**config.mk**
```make
export PLATFORM = asap7
export DESIGN_NAME = line_fill_unit
export DESIGN_NICKNAME = d
export VERILOG_FILES = /design/src/rtl/cache_def.sv /design/src/rtl/line_fill_unit.sv
export SDC_FILE = /design/constraint.sdc
export NUM_CORES = 1
export LEC_CHECK = 0
export ABC_AREA = 1
export BUFFER_PORTS_ARGS = -buffer_cell BUFx2_ASAP7_75t_R
export CAP_MARGIN = 30
export CELL_PAD_IN_SITES_DETAIL_PLACEMENT = 0
export CELL_PAD_IN_SITES_GLOBAL_PLACEMENT = 1
export CORE_MARGIN = 0.5
export CORE_UTILIZATION = 46
export CORNER = BC
export CTS_BUF_LIST = BUFx8_ASAP7_75t_R
export CTS_CLUSTER_DIAMETER = 5
export DETAILED_ROUTE_END_ITERATION = 10
export PLACE_DENSITY_LB_ADDON = 0.1
export SETUP_SLACK_MARGIN = 30.0
export SLEW_MARGIN = 25
export SYNTH_ARGS = -nofsm -noshare
export SYNTH_HDL_FRONTEND = slang
export SYNTH_SLANG_ARGS = --single-unit
```
**constraint.sdc**
```tcl
# times in ps, capacitances in fF
create_clock -name clk -period 550 [get_ports clk]
set_input_delay 110 -clock clk [delete_from_list [all_inputs] [get_ports clk]]
set_output_delay 110 -clock clk [all_outputs]
set_load 2 [all_outputs]
```
**src/rtl/cache_def.sv**
```systemverilog
// ============================================================================
// Module      : cache_def (package)
// Description : Shared cache/memory definitions: line geometry and the
//               request/result structures exchanged between the cache and
//               the line fill unit.
// Revision    : 1.0 - initial release
// ============================================================================
`default_nettype none

package cache_def;

    localparam int WORD_WIDTH = 32;
    localparam int LINE_WORDS = 4;
    localparam int LINE_WIDTH = WORD_WIDTH * LINE_WORDS;

    // Cache miss request: line-aligned internally, low address bits ignored.
    typedef struct packed {
        logic [31:0] addr;
        logic        valid;
    } mem_req_typeI;

    // Assembled line plus a one-cycle completion strobe.
    typedef struct packed {
        logic [LINE_WIDTH-1:0] data;
        logic                  ready;
    } mem_result_type;

endpackage

`default_nettype wire

```
**src/rtl/line_fill_unit.sv**
```systemverilog
// ============================================================================
// Module      : line_fill_unit
// Description : Fetches one 4-word cache line from main memory, one 32-bit
//               word per bus handshake, and presents the assembled line with
//               a single-cycle ready strobe. A word that is not acknowledged
//               within TIMEOUT cycles aborts the fill (fill_err pulse,
//               remaining words left at zero).
// Ports       : clk        - clock, rising edge
//               reset      - asynchronous active-high reset
//               mem_req    - miss request (addr, valid), sampled in IDLE only
//               mem_result - line data (held until next accept) and ready
//               bus_addr   - word address to memory
//               bus_rd     - word read request, high only while fetching
//               bus_rdata  - returned word, valid with bus_ack
//               bus_ack    - word-return strobe
//               fill_err   - one-cycle pulse with ready on an aborted fill
// Revision    : 1.0 - initial release
// ============================================================================
`default_nettype none

module line_fill_unit
    import cache_def::*;
#(
    parameter int TIMEOUT = 64
) (
    input  logic           clk,
    input  logic           reset,
    input  mem_req_typeI   mem_req,
    output mem_result_type mem_result,
    output logic [31:0]    bus_addr,
    output logic           bus_rd,
    input  logic [31:0]    bus_rdata,
    input  logic           bus_ack,
    output logic           fill_err
);

    localparam logic [1:0] c_st_idle = 2'd0;
    localparam logic [1:0] c_st_read = 2'd1;
    localparam logic [1:0] c_st_done = 2'd2;

    // Wide enough to hold TIMEOUT itself so the terminal compare never wraps.
    localparam int c_wait_w = $clog2(TIMEOUT + 1);
    localparam logic [c_wait_w-1:0] c_wait_last = c_wait_w'(TIMEOUT - 1);
    localparam logic [1:0]          c_last_word = 2'(LINE_WORDS - 1);

    logic [1:0]            r_state;
    logic [1:0]            w_state_nxt;
    logic                  w_timeout;
    logic [1:0]            r_count;
    logic [1:0]            w_count_inc;
    logic [c_wait_w-1:0]   r_wait;
    logic                  r_err;
    logic [LINE_WIDTH-1:0] r_line;
    logic [31:0]           r_base;
    logic [31:0]           r_bus_addr;

    // Line-offset bits of the request address are intentionally dropped.
    logic w_unused_addr_lsbs;
    assign w_unused_addr_lsbs = ^mem_req.addr[3:0];

    assign w_count_inc = r_count + 2'd1;

    // ------------------------------------------------------------------
    // State register
    // ------------------------------------------------------------------
    always_ff @(posedge clk or posedge reset) begin
        if (reset) begin
            r_state <= c_st_idle;
        end else begin
            r_state <= w_state_nxt;
        end
    end

    // ------------------------------------------------------------------
    // Next-state logic
    // ------------------------------------------------------------------
    always_comb begin
        w_state_nxt = r_state;
        w_timeout   = 1'b0;
        case (r_state)
            c_st_idle: begin
                if (mem_req.valid) begin
                    w_state_nxt = c_st_read;
                end
            end
            c_st_read: begin
                if (bus_ack) begin
                    if (r_count == c_last_word) begin
                        w_state_nxt = c_st_done;
                    end
                end else if (r_wait == c_wait_last) begin
                    // This idle edge is the TIMEOUT-th one for the word.
                    w_state_nxt = c_st_done;
                    w_timeout   = 1'b1;
                end
            end
            c_st_done: begin
                w_state_nxt = c_st_idle;
            end
            default: begin
                w_state_nxt = c_st_idle;
            end
        endcase
    end

    // ------------------------------------------------------------------
    // Datapath: base/address, word count, wait counter, line buffer
    // ------------------------------------------------------------------
    always_ff @(posedge clk or posedge reset) begin
        if (reset) begin
            r_count    <= 2'd0;
            r_wait     <= '0;
            r_err      <= 1'b0;
            r_line     <= '0;
            r_base     <= 32'd0;
            r_bus_addr <= 32'd0;
        end else begin
            case (r_state)
                c_st_idle: begin
                    r_err <= 1'b0;
                    if (mem_req.valid) begin
                        r_base     <= {mem_req.addr[31:4], 4'b0000};
                        r_bus_addr <= {mem_req.addr[31:4], 4'b0000};
                        r_count    <= 2'd0;
                        r_wait     <= '0;
                        r_line     <= '0;
                    end
                end
                c_st_read: begin
                    if (bus_ack) begin
                        for (int i = 0; i < LINE_WORDS; i++) begin
                            if (r_count == 2'(i)) begin
                                r_line[i*WORD_WIDTH +: WORD_WIDTH] <= bus_rdata;
                            end
                        end
                        r_count <= w_count_inc;
                        r_wait  <= '0;
                        // Keep the last word address visible after the final
                        // ack instead of stepping past the line.
                        if (r_count != c_last_word) begin
                            r_bus_addr <= r_base + {28'd0, w_count_inc, 2'b00};
                        end
                    end else begin
                        r_wait <= r_wait + c_wait_w'(1);
                        if (w_timeout) begin
                            r_err <= 1'b1;
                        end
                    end
                end
                c_st_done: begin
                    // DONE always returns to IDLE, so the flag clears here.
                    r_err <= 1'b0;
                end
                default: begin
                    r_err <= 1'b0;
                end
            endcase
        end
    end

    // ------------------------------------------------------------------
    // Outputs: all decoded from registers, so reset clears them at once.
    // ------------------------------------------------------------------
    always_comb begin
        mem_result.data  = r_line;
        mem_result.ready = (r_state == c_st_done);
        bus_rd           = (r_state == c_st_read);
        bus_addr         = r_bus_addr;
        fill_err         = (r_state == c_st_done) && r_err;
    end

endmodule

`default_nettype wire

```
Word-level counts from Yosys, hierarchy flattened. Index checks and enable logic that the tools add are counted.

Word-level logic and storage cells: 73. Bits of input ports: 68. Output and inout bits: 163. Flip-flop bits (word level): 200.

Equality and inequality tests: 18. Muxes and demuxes: 28. Add/sub/neg operators: 3. Reductions and logical operators: 14.

Operators with widths (number): 128-bit 2-to-1 mux (2); 128-bit case mux with 2 select lines (1); 32-bit 2-to-1 mux (7); 32-bit case mux with 2 select lines (1); 32-bit by 4-bit adder with 32-bit output (1); 4-bit AND reduction (5); 7-bit 2-to-1 mux (2); 2-bit by 1-bit inequality test with 1-bit output (second input constant) (7); 7-bit case mux with 2 select lines (1); 2-bit 2-to-1 mux (6); 2-bit case mux with 2 select lines (2); 7-bit by 1-bit adder with 7-bit output (second input constant) (1); 7-bit by 6-bit equality test with 1-bit output (second input constant) (1); 2-bit equality test (second input constant) (3); 1-bit 2-to-1 mux (6); 2-bit inequality test (second input constant) (3); 2-bit AND reduction (3); 3-bit AND reduction (2); 2-bit by 1-bit equality test with 1-bit output (second input constant) (2); 2-bit logical NOT (2); 3-bit by 1-bit inequality test with 1-bit output (second input constant) (1); 3-bit by 2-bit inequality test with 1-bit output (second input constant) (1); 2-bit by 1-bit adder with 2-bit output (second input constant) (1); 2-bit nonzero test (1); 1-bit logical AND (1).

Longest topological paths before layout. Gate-level depths: netlist of the first run.

Depth after elaboration: 7. Mapped depth: 9. Gate-level depth less buffers: 7.

Worst setup path after synthesis of the first run. No wires, ideal clock.

Kind: input-to-reg. Start point: input port mem_req[0] in the netlist's numbering. End point: register r_line[100]. Required time: 534.7 ps. Path buffers: 2. Setup slack: 319.4 ps. Library setup time: 15.3 ps. Data arrival time: 215.3 ps. Cell stages on the path: 6. Cells stage by stage: OAI21x1 > BUFx3 > INVx2 > AND2x2 > BUFx3 > OAI21x1.

Cells in the longest elaborated chain, start to end: 2.

RTL lines: from (decl) (line line_fill_unit.sv:28) `input mem_req_typeI mem_req,`; 2-bit inequality test (no line); 4-bit AND reduction (no line); to (signal, indexed assignment) (line line_fill_unit.sv:133) `r_line[i*WORD_WIDTH +: WORD_WIDTH] <= bus_rdata;`; to (decl) (line line_fill_unit.sv:53) `logic [LINE_WIDTH-1:0] r_line;`.

No other way between the ends. A chain may end at the register's enable or synchronous reset.

Final worst setup path of the first run.
Start point: register r_state[1]. End point: register r_bus_addr[20] (netlist: bus_addr[20]).

Cells in the longest elaborated chain, start to end: 3. Elaborated cells between the ends (all ways): 8. Those cells by class: eq/ne (4); mux (1); reduce/logical (3).

RTL lines: from (decl) (line line_fill_unit.sv:46) `logic [1:0] r_state;`; from (signal assigned) (line line_fill_unit.sv:68) `r_state <= c_st_idle;`; from (signal assigned) (line line_fill_unit.sv:70) `r_state <= w_state_nxt;`; 2-bit by 1-bit equality test with 1-bit output or 2-bit logical NOT (tied branches) (line line_fill_unit.sv:118) `case (r_state)`; 2-bit by 1-bit inequality test with 1-bit output (no line), or another cell as far along; 4-bit AND reduction (no line); to (signal assigned) (line line_fill_unit.sv:123) `r_bus_addr <= {mem_req.addr[31:4], 4'b0000};`; to (signal assigned) (line line_fill_unit.sv:141) `r_bus_addr <= r_base + {28'd0, w_count_inc, 2'b00};`; to (decl) (line line_fill_unit.sv:55) `logic [31:0] r_bus_addr;`.

Parallel ways exist; a longest one is shown, timed or not.

==> results of run 1 <==
## synth_stat cells, types with 4 or more instances
library cell  number
NOR3x1             4
NOR2x2            31
NOR2x1            43
OAI21x1          163
OA21x2            29
NAND2x1          161
BUFx6f             4
AOI21x1           36
AND2x2             6
INVx1            201
NAND3x1           65
BUFx3             16
AND3x1            33
DFFASRHQNx1      198
NAND2x2            4
BUFx2             46
## flip-flops by register name, summed over array words and instances (netlist names)
signal    cells
r_state       2
r_line      128
r_wait        7
r_count       2
r_base       28
r_err         1
bus_addr     30
## metal layers
layer  wire (um)  GRT usage (%)  vias to the layer above
M1             -              -                     3828
M2          1180           24.8                     5717
M3          1540           21.0                      547
M4           265           2.79                      145
M5           119           3.07                        0
M6             0              0                        0
M7             0              0                        -
## layout make-up
type,instances,area share [%]
clock buffers,20,1.90
clock inverters,11,0.387
inverters,205,4.92
multi-input cells,583,35.0
flip-flops and latches,198,40.7
well taps,134,2.12
tie cells,200,4.74
repair buffers,244,10.2
## cell families (layout without fill, tap and decap cells)
logic type	Yosys count	after routing
AND/OR/NAND/NOR	349	349
buffers and inverters	274	480
AO/OA/AOI/OAI	233	233
flip-flops	198	198
other	2	200
XOR/XNOR	1	1
## cell usage in the layout (no fill, tap or decap), types with 31 or more instances in the layout
| cell | netlist | final |
|---|---|---|
| NAND3x1 | 65 | 65 |
| AND3x1 | 33 | 33 |
| OAI21x1 | 163 | 163 |
| DFFASRHQNx1 | 198 | 198 |
| NOR2x1 | 43 | 43 |
| NOR2x2 | 31 | 31 |
| INVx1 | 201 | 203 |
| BUFx2 | 46 | 224 |
| NAND2x1 | 161 | 159 |
| TIEHIx1 | 1 | 198 |
| AOI21x1 | 36 | 36 |
## critical path: stages (launching register included)
cell and delay, ps:
DFFASRHQNx1 91, AND2x2 38, NAND2x2 12, BUFx3 49, OAI21x1 62, BUFx6f 32
BUFx6f 27, NAND2x1 19, OAI21x1 10
## stage by stage
step | util [%] | hold WS, ps
2_1_floorplan | - | 36.9
3_3_place_gp | 54.2 | 38.1
3_5_place_dp | 54.3 | 38.1
4_1_cts | 55.6 | 38.5
5_1_grt | 55.7 | 39.3
6_report | 55.7 | 38.3
## power groups by stage
stage	Sequential, mW	Combinational [mW]	Clock, mW
2_1_floorplan	0.947	1.50	0
3_5_place_dp	0.964	1.77	0
6_report	0.950	1.78	0.360
3_3_place_gp	0.964	1.76	0
4_1_cts	0.952	1.78	0.366
5_1_grt	0.962	1.86	0.382
## worst min-delay path by stage
| stage | cells after the start | endpoint | slack [ps] | startpoint |
|---|---|---|---|---|
| floorplan | 1 | bus_addr[23] | 37 | bus_addr[23] |
| global placement | 1 | bus_addr[2] | 38 | bus_addr[2] |
| detailed placement | 1 | bus_addr[29] | 38 | bus_addr[29] |
| CTS | 1 | bus_addr[6] | 38 | bus_addr[6] |
| global route | 1 | bus_addr[2] | 39 | bus_addr[2] |
| finish | 1 | bus_addr[27] | 38 | bus_addr[27] |
==> flow_summary.json, run 1 <==
{
  "status": "complete, no violations",
  "yosysTopAreaCell": "DFFASRHQNx1",
  "setup_tns_ps": 0,
  "gp_congestion": 0.542,
  "antennaDiodeCount": 0,
  "power_density_nw_per_um2": 16700,
  "worst_slew_pin_slew_ps": 177,
  "synth_compound_area_share_pct": 17.3,
  "dr.first_iter.drc_count": 165,
  "fin_cells": 1595,
  "via_count": 10200,
  "min_period_ps": 366,
  "leakagePower_nw": 82.7,
  "startpoint_type": "register",
  "max_freq_ghz": 2.73,
  "pre_cts_slack_ps": 183,
  "path_class": "reg2reg",
  "grt_pass1_wl_um": 4890,
  "dp_cells": 1563,
  "clk_path_buf_depth": 2,
  "async_reset_ff_share_pct": 100,
  "finalHoldViolations": 0,
  "synth_ff_type": "DFFASRHQNx1",
  "synth_seq_cells": 198,
  "rr_endpoint": "bus_addr[20]",
  "numCtsBuffers": 17,
  "r2r_cells": 8,
  "antenna_left": 0,
  "cts_resized": 0,
  "p_int_mw": 1.59,
  "avgSynthCellArea_um2": 0.147,
  "slew_viol_final": 0,
  "synth_comb_area_leader": "simple AND/OR/NAND/NOR gates",
  "overflow": 0,
  "reg2reg_from": "r_state[1]",
  "critical_path.endpoint": "bus_addr[20]",
  "drive_gt1_share_pct": 24.0,
  "slew-limit-headroom_pct": 44.7,
  "cts_tree": "built",
  "coreArea_um2": 331,
  "cts_hold_buf": 0,
  "root_buffer": "BUFx8",
  "fin_skew_ps": 4.13,
  "drc": 0,
  "fin_ws_ps": 184,
  "yosysUniqueCellTypes": 27,
  "comb_power_share_pct": 57.5,
  "multi_input_area_um2": 64.6,
  "htreeDepth": 4,
  "grt_util_all_layers_pct": 10.5,
  "syn_to_final_growth_pct": 19.1,
  "grt_max_degree": 60,
  "dpl.hpwl_um": 2170,
  "die_x_um": 19.3,
  "dieArea_um2": 374,
  "ir_drop_mv": 6.61,
  "rsz0062_at_grt": "no",
  "first_pass_iters": 4,
  "die_h_um": 19.3,
  "synth_area_leaders": "DFFASRHQNx1 (48%), OAI21x1 (12%), NAND2x1 (9.1%)",
  "p_total_mw": 3.09,
  "synthXorXnorAreaFrac_pct": 0.104,
  "synthAdderAreaFrac_pct": 0,
  "end_kind": "register",
  "dpl_cell_area_um2": 180,
  "fin_nets": 1517,
  "yosysTopAreaCellShare_pct": 48.5,
  "cp.arrival_ps": 409,
  "port_buffers": 224,
  "wl_per_cell_um": 1.95,
  "clk-insertion-delay-late_ps": 50,
  "cts.sinks": 198,
  "clk_pin_slew_ps": 15,
  "final_area_um2": 184,
  "critPathRequiredTime_ps": 593,
  "crit_start": "r_state[1]",
  "cap_violations": 0,
  "reg2reg_slack_ps": 184,
  "hold_class": "reg2reg",
  "yosys.area_share.simple_pct": 24.3,
  "routed_wl_um": 3100,
  "critPathMaxFanout": 58,
  "synthCells": 1057,
  "switching_share_pct": 48.4,
  "power.share.sequential_pct": 30.8,
  "boundaryPins": 231,
  "cts_post_setup_buffers_inserted": 0,
  "power_switching_mw": 1.49,
  "regArea_um2": 75.1,
  "grt_pass1_vias": 9342,
  "period_share_pct": 66.5,
  "setup_viol": 0,
  "num_rows": 67,
  "yosys_warnings": 1,
  "yosysSeqAreaShare_pct": 48.5,
  "p_clk_share_pct": 11.7,
  "start_util_pct": 46.8,
  "num-fill-cells": 1935,
  "avgViaCountPerCell": 6.42,
  "synthesis.area_um2": 155
}
(Power assumes the default switching activity.)
==> run 2, diff against run 1 <==
Settings changed: CORE_UTILIZATION 46 to 42.
Clock period 550 ps to 300 ps, I/O delays scaled along.
==> run 2 against run 1 <==
Sequential cell count is the same. Highest routed layer unchanged. Sequential power grew 82%. Critical endpoint is now bus_addr[17]. Wire length grew 5.4%. Largest cell class unchanged.
==> flow_summary.json, run 2 (same netlist as run 1, synthesis figures left out) <==
{
  "gp_congestion": 0.537,
  "clk_pin_slew_ps": 16,
  "antennaDiodeCount": 0,
  "min_period_ps": 263,
  "boundaryPins": 231,
  "drive_gt1_share_pct": 24.6,
  "fin_skew_ps": 4.20,
  "antenna_left": 0,
  "numCtsBuffers": 17,
  "hold_class": "in2async",
  "final_common_cell": "BUFx2",
  "rsz0062_at_grt": "no",
  "cpMaxStageDelayCell": "DFFASRHQNx1",
  "fin_nets": 1523,
  "first_pass_iters": 3,
  "largest-register": "r_line",
  "syn_to_final_growth_pct": 19.6,
  "largest_register_ffs": 128,
  "coreArea_um2": 361,
  "drc": 0,
  "setup_tns_ps": 0,
  "period_share_pct": 87.8,
  "final_cell_mix": "BUFx2 (224), INVx1 (202), DFFASRHQNx1 (198), TIEHIx1 (198), OAI21x1 (163)",
  "grt_max_degree": 59,
  "grt_pass1_vias": 9562,
  "wl_per_cell_um": 2.03,
  "reg2reg_slack_ps": 37,
  "num_rows": 70,
  "via_count": 10300,
  "htreeDepth": 4,
  "cp.arrival_ps": 307,
  "max_stage_delay_ps": 70,
  "cts_resized": 0,
  "dieArea_um2": 408,
  "grt_pass1_wl_um": 5070,
  "leakagePower_nw": 83.4,
  "clk_path_buf_depth": 2,
  "r2r_cells": 7,
  "routed_wl_um": 3270,
  "dp_cells": 1576,
  "cts_hold_buf": 0,
  "ir_drop_mv": 9.97,
  "dpl.hpwl_um": 2290,
  "status": "complete, no violations",
  "die_h_um": 20.2,
  "path_class": "reg2reg",
  "max_freq_ghz": 3.80,
  "die_x_um": 20.2,
  "reg2reg_from": "r_state[1]",
  "critPathRequiredTime_ps": 343,
  "grt_util_all_layers_pct": 9.93,
  "clk-insertion-delay-late_ps": 52,
  "start_util_pct": 42.9,
  "overflow": 0,
  "crit_chain": "BUFx6f > NAND2x2 > BUFx6f > NAND2x1 > OAI21x1 > NAND2x1 > OAI21x1",
  "dr.first_iter.drc_count": 208,
  "critPathMaxFanout": 58,
  "startpoint_type": "register",
  "cap_violations": 0,
  "cts.sinks": 198,
  "slew_viol_final": 0,
  "worst_slew_pin_slew_ps": 184,
  "power_density_nw_per_um2": 30500,
  "cts_tree": "built",
  "fin_cells": 1608,
  "setup_viol": 0,
  "cts_post_setup_buffers_inserted": 0,
  "end_kind": "register",
  "final_util_pct": 51.3,
  "slew-limit-headroom_pct": 42.6,
  "root_buffer": "BUFx8",
  "finalHoldViolations": 0,
  "avgViaCountPerCell": 6.39,
  "port_buffers": 224,
  "rr_endpoint": "bus_addr[17]"
}
[run 2: cell count changes in the layout (fill, tap and decap cells not counted), sizes merged]
cell | before | now
BUF | 264 | 267
INV | 216 | 220
[run 2: worst max path at each step]
stage	cells past startpoint	start	endpoint
2_1_floorplan	1	reset	bus_addr[10]
3_3_place_gp	7	r_state[1]	bus_addr[17]
3_5_place_dp	7	r_state[1]	bus_addr[19]
4_1_cts	7	r_state[1]	bus_addr[19]
5_1_grt	7	r_state[1]	bus_addr[16]
6_report	7	r_state[1]	bus_addr[17]
[run 2: metrics by stage]
step	setup slack [ps]	hold slack [ps]	power, mW	area [um2]
floorplan	57.5	36.9	4.48	164
global placement	37.3	38.0	5.04	181
detailed placement	38.7	38.1	5.05	181
CTS	31.5	17.3	5.70	185
global route	30.7	9.54	5.89	185
finish	36.6	10.8	5.66	185
[run 2: layer usage]
metal  vias to the layer above  GRT usage, %  wire length (um)
M1                        3841             -                 -
M2                        5779          23.2              1290
M3                         512          20.1              1640
M4                         145          2.38               218
M5                           0          3.04               124
M6                           0             0                 0
M7                           -             0                 0
[run 2: cell type report]
type / instances / area, um2
multi-input cells: 583 / 64.7
flip-flops and latches: 198 / 75.1
fillers: 2038 / 176
clock buffers: 17 / 2.97
tie cells: 200 / 8.75
clock inverters: 15 / 1.09
repair buffers: 250 / 19.5
well taps: 140 / 4.08
inverters: 205 / 9.10
[run 2: critical path, delay by kind of cell, from the launching register on]
kind,cells,cell delay (ps)
compound gates,2,24
buf+inv,2,55
flops,1,70
simple gates,3,59
[run 2: power by group]
part           internal (mW)  switching, mW
registers               1.49          0.244
clock network          0.280          0.368
logic                   1.11           2.17
==> run 3, diff against run 2 <==
Settings changed: ABC_AREA 1 to not set, CORE_UTILIZATION 42 to 41.
==> run 3 against run 2 <==
Clock skew decreased by 0.69 ps. Maximum frequency increased by 5.9%. Worst hold slack improved by 9.0 ps. Sequential share of layout area increased by 2.8 points. Utilization decreased by 1.4 points. Clock power increased by 4.3%. Via count increased by 5.1%. Cell count decreased by 3.9%. Cell area decreased by 6.5%. Wire length increased by 7.4%. Largest power group unchanged.
==> flow_summary.json, run 3 <==
{
  "yosysUniqueCellTypes": 35,
  "power_density_nw_per_um2": 27100,
  "dieArea_um2": 389,
  "path_delay_family": "buffers and inverters",
  "fin_ws_ps": 51.4,
  "die_x_um": 19.7,
  "cpMaxStageDelayCell": "DFFASRHQNx1",
  "gp_congestion": 0.541,
  "largest-register": "r_line",
  "cts.sinks": 198,
  "boundaryPins": 231,
  "startpoint_type": "register",
  "finalHoldViolations": 0,
  "period_share_pct": 82.9,
  "synth_ff_type": "DFFASRHQNx1",
  "grt_pass1_wl_um": 5390,
  "root_buffer": "BUFx8",
  "routed_wl_um": 3520,
  "ir_drop_mv": 9.68,
  "htreeDepth": 4,
  "max_freq_ghz": 4.02,
  "largest_register_ffs": 128,
  "first_pass_iters": 4,
  "max_stage_delay_ps": 53,
  "final_util_pct": 49.9,
  "critPathMaxFanout": 37,
  "cp.arrival_ps": 189,
  "fin_nets": 1462,
  "clk_pin_slew_ps": 15,
  "yosysTopAreaCellShare_pct": 52.2,
  "port_buffers": 224,
  "antennaDiodeCount": 0,
  "rsz0062_at_grt": "no",
  "drc": 0,
  "end_kind": "output pin",
  "num-fill-cells": 1938,
  "drive_gt1_share_pct": 27.6,
  "cts_resized": 0,
  "die_h_um": 19.7,
  "via_count": 10800,
  "final_cell_mix": "BUFx2 (224), DFFASRHQNx1 (198), TIEHIx1 (198), INVx1 (197), AO21x1 (155)",
  "synthTopCellsByCount": "DFFASRHQNx1 (198), INVx1 (198), AO21x1 (155), AND4x1 (65), OA21x2 (64)",
  "grt_max_degree": 68,
  "crit_chain": "INVx5 > NAND2x1 > INVx2 > BUFx2",
  "grt_pass1_vias": 9721,
  "worst_slew_pin_slew_ps": 172,
  "yosys_warnings": 1,
  "slew_viol_final": 0,
  "start_util_pct": 41.4,
  "synth_area_leaders": "DFFASRHQNx1 (52%), AO21x1 (9.4%), INVx1 (6.0%)",
  "clk-insertion-delay-late_ps": 50,
  "path_buf_inv": 3,
  "synthesis.area_um2": 144,
  "final_common_cell": "BUFx2",
  "setup_tns_ps": 0,
  "yosysTopAreaCell": "DFFASRHQNx1",
  "p_total_mw": 4.68,
  "cap_violations": 0,
  "hold_class": "in2async",
  "dpl.hpwl_um": 2290,
  "holdWs_ps": 19.8,
  "yosysSeqAreaShare_pct": 52.2,
  "syn_to_final_growth_pct": 20.5,
  "critPathRequiredTime_ps": 240,
  "pre_cts_slack_ps": 36.7,
  "synth_seq_cells": 198,
  "dr.first_iter.drc_count": 270,
  "overflow": 0,
  "status": "complete, no violations",
  "clk_path_buf_depth": 2,
  "async_reset_ff_share_pct": 100,
  "slew-limit-headroom_pct": 46.4,
  "wl_per_cell_um": 2.28,
  "coreArea_um2": 347,
  "leakagePower_nw": 78.7,
  "avgSynthCellArea_um2": 0.142,
  "antenna_left": 0,
  "cts_tree": "built",
  "setup_viol": 0,
  "numCtsBuffers": 17,
  "avgViaCountPerCell": 6.99,
  "synthCells": 1010,
  "num_rows": 69,
  "path_class": "reg2out",
  "min_period_ps": 249,
  "grt_util_all_layers_pct": 11.1,
  "fin_skew_ps": 3.51,
  "cts_hold_buf": 0
}
-- run 3: changes by cell type in the layout (fill, tap and decap cells not counted), moves of 6 or more --
cell,delta
AO21x1,+154
OAI21x1,-132
NAND2x1,-126
AND4x1,+65
NAND3x1,-64
AOI21x1,-35
OA21x2,+35
AND5x1,+32
AO221x1,+32
NOR2x2,-31
BUFx3,+13
NOR2x1,-9
OA211x2,+6
-- run 3: layout make-up --
| type | instances | area, um2 | area share (%) |
|---|---|---|---|
| well taps | 138 | 4.02 | 2.32 |
| clock buffers | 18 | 3.15 | 1.82 |
| repair buffers | 259 | 19.8 | 11.4 |
| clock inverters | 14 | 1.40 | 0.808 |
| tie cells | 200 | 8.75 | 5.05 |
| multi-input cells | 516 | 52.0 | 30.0 |
| flip-flops and latches | 198 | 75.1 | 43.3 |
| inverters | 202 | 8.98 | 5.19 |
-- run 3: kinds of logic after synthesis --
group | share of synthesized area (%)
simple gates | 14.9
flops | 52.2
xor+xnor | 0.335
buf+inv | 11.6
other cells | 0.0609
compound gates | 21.0
-- run 3: stage by stage --
stage / area [um2] / std cells
after floorplan: 152 / 1208
after global placement: 168 / 1509
after detailed placement: 168 / 1509
after CTS: 173 / 1542
after global routing: 173 / 1545
final: 173 / 1545
-- run 3: worst reg2reg max path: stages (launching register included) --
cell	delay [ps]
DFFASRHQNx1	54
BUFx3	27
AND2x4	23
AO21x1	25
NAND3x1	39
BUFx6f	30
AO21x1	20
-- run 3: timing repair --
| item | CTS | global route |
|---|---|---|
| setup buffers | 1 | 3 |
| pin swaps | 0 | 0 |
| setup endpoints to repair | 1 | 2 |
-- run 3: routing by layer --
layer	vias to the layer above	GRT usage, %	routed length, um
M1	3953	-	-
M2	6036	27.3	1410
M3	662	21.7	1690
M4	155	2.91	317
M5	0	2.62	104
M6	0	0	0
M7	-	0	0
-- run 3: power by group --
group	switching, mW	internal [mW]	leakage, nW
clock network	0.377	0.298	3.62
registers	0.203	1.44	21.8
logic	1.34	1.03	53.3
-- run 3: worst paths after layout --
check                            startpoint          end  slack (ps)  depth (start not counted)
min in group clk                mem_req[27]   r_base[26]          23                          2
max in group asynchronous             reset   r_base[16]         171                          3
worst min-delay path                  reset  r_line[119]          20                          2
worst min register to register   r_count[1]   r_count[1]          44                          1
worst max register to register   r_state[0]   r_line[86]          68                          6
worst max-delay path             r_state[0]       bus_rd          51                          4
